===== src/rtl/counter_pkg.sv =====
`default_nettype none
// ============================================================================
// counter_pkg : shared defaults for the counter block.   Rev 1.0
// ============================================================================
package counter_pkg;
    localparam int COUNTER_WIDTH_DEF = 5;
endpackage : counter_pkg
`default_nettype wire


===== src/rtl/counter.sv =====
`default_nettype none
// ============================================================================
// counter : modulo-(MAX_COUNT+1) up-counter with registered wrap pulse.
// COUNTER_SATURATE_EN: hold at MAX_COUNT, wrap becomes a level.   Rev 1.0
// ============================================================================
module counter
    import counter_pkg::*;
#(
    parameter int               WIDTH     = COUNTER_WIDTH_DEF,
    parameter logic [WIDTH-1:0] MAX_COUNT = {WIDTH{1'b1}}
)(
    input  wire logic             clk,
    input  wire logic             reset,
    input  wire logic             enable,
    output      logic [WIDTH-1:0] counter_out,
    output      logic             wrap
);

    localparam logic [WIDTH-1:0] c_ONE  = WIDTH'(1);
    localparam logic [WIDTH-1:0] c_ZERO = '0;

    logic [WIDTH-1:0] count_q, count_d;
    logic             wrap_q,  wrap_d;

    always_comb begin
        count_d = count_q;
        wrap_d  = 1'b0;
`ifdef COUNTER_SATURATE_EN
        if (enable) begin
            count_d = (count_q >= MAX_COUNT) ? MAX_COUNT : count_q + c_ONE;
        end
        // Level: tracks the value the count register is about to hold.
        wrap_d = (count_d == MAX_COUNT);
`else
        if (enable) begin
            // >= also recovers an out-of-range (upset) value back to zero.
            if (count_q >= MAX_COUNT) begin
                count_d = c_ZERO;
                wrap_d  = 1'b1;
            end else begin
                count_d = count_q + c_ONE;
            end
        end
`endif
    end

    always_ff @(posedge clk or posedge reset) begin
        if (reset) begin
            count_q <= c_ZERO;
            wrap_q  <= 1'b0;
        end else begin
            count_q <= count_d;
            wrap_q  <= wrap_d;
        end
    end

    assign counter_out = count_q;
    assign wrap        = wrap_q;

endmodule : counter
`default_nettype wire


===== config.mk =====
export PLATFORM = ihp-sg13g2
export DESIGN_NAME = counter
export DESIGN_NICKNAME = d
export VERILOG_FILES = /design/src/rtl/counter_pkg.sv /design/src/rtl/counter.sv
export SDC_FILE = /design/constraint.sdc
export NUM_CORES = 1
export LEC_CHECK = 0
export BUFFER_PORTS_ARGS = -buffer_cell sg13g2_buf_4
export CORE_AREA = 18 18 81 84
export CTS_BUF_LIST = sg13g2_buf_4 sg13g2_buf_8 sg13g2_buf_16
export DETAILED_ROUTE_END_ITERATION = 8
export DIE_AREA = 0 0 99 102
export SLEW_MARGIN = 30
export SYNTH_ARGS = -nofsm -noshare
export SYNTH_HDL_FRONTEND = slang
export SYNTH_SLANG_ARGS = --single-unit

===== constraint.sdc =====
create_clock -name clk -period 0.82 [get_ports clk]
set_clock_uncertainty 0.2 [all_clocks]
set_input_delay 0.164 -clock clk [delete_from_list [all_inputs] [get_ports clk]]
set_output_delay 0.164 -clock clk [all_outputs]
set_load 0.02 [all_outputs]

# [After elaboration in Yosys (flattened, before gate mapping)]
# Index checks and enable logic that the tools add are counted.
[word_totals] out_inout_bits=6 regBits=6 elab_cells=7 input_bits=3
[classes] add_sub_neg=1 muxes=3 order_cmp=1
[ops] cell="adder 5 x 1 -> 5 bit, second input constant" count=1
[ops] cell="greater-or-equal comparator 5 bit, second input constant" count=1
[ops] cell="two-way mux 5 bit" count=1
[ops] cell="two-way mux 1 bit" count=2

# [Longest topological paths before layout]
# Gate-level depths: netlist of the first run.
[depth] word_depth=3 mapped_depth=3 depth_no_buf=3

# [Worst setup path before layout of the first run]
# Ideal clock, no wire load.
[synth_timing] path_kind="reg2reg" from="reg count_q[0], in the netlist counter_out[0]" to="reg count_q[4], in the netlist counter_out[4]" required_time_ps=495 path_stages_with_launch=4 setup_time_ps=125 arrival_time_ps=621 path_slack_ps=-126 n_path_buf=0 synth_period_minus_slack_ps=946 path_cell_list="dfrbpq_1 > and4_2 > nand2_2 > xnor2_1"
[synth_between] elab_chain_cells=2 elab_cells_between_ends=3 classes_between="add/sub: 1; order compare: 1; mux: 1"
[synth_lines] item="from (decl)" line="counter.sv:22" text="logic [WIDTH-1:0] count_q, count_d;"
[synth_lines] item="from (signal assigned)" line="counter.sv:49" text="count_q <= c_ZERO;"
[synth_lines] item="from (signal assigned)" line="counter.sv:52" text="count_q <= count_d;"
[synth_lines] item="adder 5 x 1 -> 5 bit / greater-or-equal comparator 5 bit (equally long branches)" line="counter.sv:41, counter.sv:37"
[synth_lines] item="two-way mux 5 bit (*)" line="counter.sv:37" text="if (count_q >= MAX_COUNT) begin"
# Mark *: on every way between the ends. The rest lies on a longest branch, timed or not.
# A chain may end at the register's enable or synchronous reset.

# [Final worst setup path of the first run]
[layout_timing] from="reg count_q[0], in the netlist counter_out[0]" to="out counter_out[0]"
[layout_lines] item="to (decl)" line="counter.sv:15" text="output logic [WIDTH-1:0] counter_out,"
# No word-level cell between the ends.

==> results of run 1 <==
worst max-delay path by stage:
stage / startpoint / to / slack (ns) / cells past startpoint
after floorplan: counter_out[1] / counter_out[4] / -0.07 / 3
after detailed placement: enable / counter_out[4] / -0.08 / 4
after global placement: enable / counter_out[4] / -0.08 / 4
after global routing: counter_out[1] / counter_out[4] / -0.07 / 3
final: counter_out[0] / counter_out[0] / -0.05 / 2
after CTS: counter_out[1] / counter_out[1] / -0.04 / 2
flip-flops by register name, summed over array words and instances (netlist names):
signal and count:
counter_out 5, wrap 1
what timing repair did:
action	4_1_cts	5_1_grt
setup endpoints to repair	9	11
hold endpoints to repair	0	0
setup buffers	5	1
gates resized for setup	13	8
cloned	0	0
hold buffers	0	0
pin swaps	4	2
routing by layer:
metal / routed length, microns / track usage [%]
Metal3: 432 / 2.97
Metal4: 2 / 0
Metal5: 0 / 0
Metal2: 527 / 3.06
per-stage QoR:
step / instance area [sq um] / worst slack [ns] / power (mW) / TNS [ns] / cells
final: 865 / -0.0529 / 1.79 / -0.238 / 39
after global routing: 865 / -0.0745 / 1.86 / -0.447 / 39
after CTS: 775 / -0.0448 / 1.60 / -0.221 / 38
after detailed placement: 579 / -0.0847 / 1.04 / -0.205 / 29
after global placement: 579 / -0.0760 / 1.03 / -0.170 / 29
after floorplan: 434 / -0.0702 / 0.819 / -0.136 / 17
synthesized netlist by cell type (all sizes together):
master,count
and3,1
and4,1
dfrbpq,6
inv,1
nand2,2
nand3,1
xnor2,3
xor2,2
cell type report:
type | count | area (sq um)
Clock buffer | 3 | 43.5
Clock inverter | 1 | 5.44
Fill cell | 282 | 3140
Inverter | 1 | 5.44
Multi-Input combinational cell | 10 | 132
Sequential cell | 6 | 305
Timing Repair Buffer | 18 | 374
kinds of logic (layout without fill, tap and decap cells):
group	Yosys count	after routing	synth area share (%)
buffers and inverters	1	23	1.27
flip-flops	6	6	68.6
XOR/XNOR	5	5	16.9
AND/OR/NAND/NOR	5	5	13.1
placed cells by master (no fill, tap or decap):
cell type / count
sg13g2_dfrbpq_2: 6
sg13g2_buf_4: 5
sg13g2_xor2_1: 2
sg13g2_nand2_2: 2
sg13g2_buf_8: 7
sg13g2_xnor2_1: 3
sg13g2_buf_16: 3
sg13g2_and4_2: 1
sg13g2_inv_1: 2
sg13g2_buf_1: 6
sg13g2_nand3_1: 1
sg13g2_and3_1: 1
where the power goes:
part	total (mW)	switching (mW)	internal, mW
clock	0.211	0.0739	0.137
sequential	0.669	0.0700	0.599
combinational	0.909	0.265	0.644
total	1.79	0.408	1.38
critical path, stage by stage (launching register included):
cell and delay (ns):
sg13g2_dfrbpq_2 0.19, sg13g2_buf_8 0.08, sg13g2_buf_16 0.07
==> qor.csv, run 1 <==
metric,value,unit
run_status,"finished, violations left",
failed_checks,setup timing,
worst_slew_margin_rel,93.4,%
fin_hold_ws,0.0604,ns
wire_length_of_the_first_global_routing_pass,1.43,mm
syn-mean-instance-area,25.2,sq um
grt_antenna_before_repair,0,
num_vias,176,
synth.top_cell.area_share,68.6,%
utilization,21.6,%
ant_nets,0,
final-setup-viol-count,7,
cts_made_buffers,3,
synth.yosys.seq_area_share,68.6,%
detailedPlacementHpwl,634,microns
gp_congestion,0.471,
global_route.usage.total,1.51,%
number_of_global_route_vias_before_repair,213,
grt_remaining_overflow,0,
whs_path_depth,3,
finalCritPeriodShare,106,%
max_clock_freq,1150,MHz
worst_ir_drop_vdd,13.0,mV
layout_min_cycle_time,0.873,ns
synth.top_cells.by_area,"sg13g2_dfrbpq_1 69%, sg13g2_xnor2_1 10%, sg13g2_xor2_1 6.8%",
rows,17,
hold_violations,0,
synthesis.yosys.warnings,1,
clk-insertion-delay-late,0.16,ns
reg2reg_from,counter_out[1],
netlist_area,428,sq um
synth_top_area_cell,sg13g2_dfrbpq_1,
worst_hold_path.endpoint,counter_out[0],
final_worst_slack,-0.0529,ns
worst_r2r_endpoint,counter_out[4],
fp.coreArea,4010,sq um
cellPowerDensity,2070,nW/um^2
tritoncts,done,
cp_data_arrival_time,0.51,ns
worstHoldStart,enable,
clk_path_buf_depth,2,
fp.dieW,99,microns
critPathRequiredTime,0.46,ns
worstSetupPathType,flip-flop to output pin,
timing.reg2reg.worst_path_depth,3,
rsz0062_at_grt,true,
drt-pass1-iter-count,2,
vias_per_cell,4.51,
floorplan.die_area,10100,sq um
p_leak,205,nW
io_buffer_count,8,
clkTransAtPathRegs,0.03,ns
fin_nets,43,
worst_slew_pin_slew,0.166,ns
cts-htree-levels,1,
synth_cell_type_count,9,
drive_gt1_share,61.5,%
critical_path.endpoint_type,output pin,
num_io_pins,9,
pin_count_of_the_biggest_net_entering_global_routing,7,
routed_length_per_instance,24.7,microns
timing_max_transition_violations_final,0,
antenna-diode-count,0,
initial_utilization,10.7,%
cap_violations,0,
synth_fp_nets,20,
fanout_violations,0,
ff2ff_setup_slack,-0.04,ns
tap-cell-count,0,
drt_first_iter_violations,15,
cts_num_sinks,6,
totalWireLength,962,microns
crit_path_max_fanout,3,
register_bit_total_from_synthesis,6,
layout-area-overhead-vs-synth,102,%
cts_root_buffer,sg13g2_buf_4,
syn_inst,17,
startpoint_type,flip-flop,
dieHeight,102,microns
timing.hold.worst.class,input port to flip-flop,
remaining_drc_errors,0,
(Power assumes the default switching activity.)
==> run 2, diff against run 1 <==
--- a/config.mk
+++ b/config.mk
@@ -5,11 +5,11 @@
 export SDC_FILE = /design/constraint.sdc
 export NUM_CORES = 1
 export LEC_CHECK = 0
-export BUFFER_PORTS_ARGS = -buffer_cell sg13g2_buf_4
 export CORE_AREA = 18 18 81 84
 export CTS_BUF_LIST = sg13g2_buf_4 sg13g2_buf_8 sg13g2_buf_16
 export DETAILED_ROUTE_END_ITERATION = 8
 export DIE_AREA = 0 0 99 102
+export DONT_BUFFER_PORTS = 1
 export SLEW_MARGIN = 30
 export SYNTH_ARGS = -nofsm -noshare
 export SYNTH_HDL_FRONTEND = slang
==> run 2 against run 1 <==
Worst setup slack better by 0.035 ns. Largest power group is now registers. Via count decreased by 21%. Worst hold slack got worse by 0.18 ns. Fmax rose by 4.2%. Wire length decreased by 29%. Largest cell class is now registers. Power decreased by 30%. Global-route usage shrank 0.39 points. The flow finishes with violations (hold timing, setup timing). Final cell count decreased by 31%. Die area unchanged. Sequential power fell by 2%. Combinational power fell by 57%.
==> qor.csv, run 2 (synthesis gave the netlist of run 1 again) <==
metric,value,unit,change
final_worst_slack,-0.0179,ns,+0.0350 ns
final-setup-viol-count,2,,-5
max_reg_flops,5,,unchanged
metal3_length,399,microns,-7.6%
worst_r2r_endpoint,counter_out[4],,
worst_slew_margin_rel,93.1,%,-0.30 points
critPathRequiredTime,0.66,ns,+0.20 ns
gp_congestion,0.476,,+1.1%
ant_nets,0,,unchanged
dieHeight,102,microns,unchanged
ff2ff_setup_slack,-0.02,ns,+0.02 ns
worstSetupPathType,flip-flop to flip-flop,,
timing.hold.worst.class,input port to flip-flop,,
mostFrequentLayoutCells,"5 x sg13g2_buf_4, 5 x sg13g2_dfrbpq_2, 3 x sg13g2_xnor2_1",,
finalCritPeriodShare,102,%,-4.3 points
wire_length_of_the_first_global_routing_pass,1.04,mm,-28%
floorplan.die_area,10100,sq um,unchanged
clkTransAtPathRegs,0.03,ns,about the same
place_ws,-0.0303,ns,+0.0544 ns
totalWireLength,684,microns,-29%
clk-insertion-delay-late,0.16,ns,about the same
global_route.usage.total,1.13,%,-0.39 points
postLayoutCellArea,579,sq um,-33%
critical_path.endpoint_type,flip-flop,,
cts_made_buffers,3,,unchanged
report.power.total,1.25,mW,-30%
grt_remaining_overflow,0,,unchanged
drt_first_iter_violations,5,,-10
initial_utilization,10.7,%,unchanged
crit_path_max_fanout,3,,unchanged
non_filler_cells_final,27,,-31%
cp_data_arrival_time,0.68,ns,+0.17 ns
detailroute.wirelength.metal4,0,microns,-100%
layout_min_cycle_time,0.838,ns,-0.0350 ns
post_dp_cell_area,474,sq um,-18%
tritoncts,done,,
clk_path_buf_depth,2,,unchanged
worst_ir_drop_vdd,41.2,mV,+220%
metal2_wire_length,284,microns,-46%
drive_gt1_share,55.6,%,-6.0 points
cts_num_sinks,6,,unchanged
fanout_violations,0,,unchanged
startpoint_type,flip-flop,,
number_of_global_route_vias_before_repair,166,,-22%
run_status,"finished, violations left",,
fp.coreArea,4010,sq um,unchanged
vias_per_cell,5.15,,+14%
drt-pass1-iter-count,2,,unchanged
timing.reg2reg.worst_path_depth,3,,unchanged
cts-htree-levels,1,,unchanged
rows,17,,unchanged
dp_cells,22,,-24%
fp.dieW,99,microns,unchanged
antenna-diode-count,0,,unchanged
worst_hold_path.endpoint,counter_out[0],,
worst_slew_pin_slew,0.173,ns,+0.00755 ns
finalSetupTns,-0.0238,ns,+0.215 ns
timing_max_transition_violations_final,0,,unchanged
cellPowerDensity,2160,nW/um^2,+4.3%
reg2reg_from,counter_out[2],,
max_clock_freq,1190,MHz,+4.2%
num_vias,139,,-21%
cts_root_buffer,sg13g2_buf_4,,
routed_length_per_instance,25.3,microns,+2.7%
rsz0062_at_grt,true,,
fin_hold_ws,-0.117,ns,-0.177 ns
fin_nets,31,,-28%
p_leak,217,nW,+5.4%
worstHoldStart,enable,,
layout-area-overhead-vs-synth,35.2,%,
utilization,14.4,%,-7.1 points
whs_path_depth,1,,-2
tap-cell-count,0,,unchanged
remaining_drc_errors,0,,unchanged
failed_checks,"hold timing, setup timing",,
num_io_pins,9,,unchanged
io_buffer_count,0,,-8
cap_violations,0,,unchanged
grt_antenna_before_repair,0,,unchanged
dr.max_layer_used,Metal3,,
hold_violations,4,,+4
pin_count_of_the_biggest_net_entering_global_routing,7,,unchanged
-- run 2: cell types whose count changed in the layout (fill, tap and decap cells not counted), sizes merged --
cell,before,now
buf,21,9
-- run 2: how the worst max path moves through the flow --
| stage | start | end | slack, ns | cells after the start |
|---|---|---|---|---|
| 5_1_grt | counter_out[2] | counter_out[4] | -0.04 | 3 |
| 3_5_place_dp | counter_out[1] | counter_out[4] | -0.03 | 3 |
| 6_report | counter_out[2] | counter_out[4] | -0.02 | 3 |
| 4_1_cts | counter_out[2] | counter_out[4] | -0.02 | 3 |
| 2_1_floorplan | counter_out[1] | counter_out[4] | -0.07 | 3 |
| 3_3_place_gp | counter_out[1] | counter_out[4] | -0.03 | 3 |
-- run 2: cell type report --
type,instances,area (sq um)
clock buffers,3,43.5
clock inverters,1,5.44
multi-input cells,10,129
inverters,1,5.44
flip-flops and latches,6,303
repair buffers,6,92.5
fillers,301,3430
-- run 2: worst max-delay path: stages (launching register included) --
cell and delay [ns]:
sg13g2_dfrbpq_2 0.18, sg13g2_and4_2 0.21, sg13g2_nand2_2 0.05, sg13g2_xnor2_1 0.08
-- run 2: power by group --
group          internal [mW]  switching (mW)
combinational          0.218           0.170
sequential             0.598          0.0562
clock                  0.137          0.0682
-- run 2: metal layers --
| metal | GRT usage [%] | vias up |
|---|---|---|
| Metal5 | 0 | - |
| Metal4 | 0 | 0 |
| Metal3 | 2.71 | 0 |
| Metal2 | 1.65 | 58 |
| Metal1 | - | 81 |
-- run 2: what timing repair did --
item	in CTS	in global routing
setup buffers	0	1
hold endpoints to repair	4	4
gates resized for setup	8	1
pin swaps	3	1
gates cloned	0	0
setup endpoints to repair	9	10
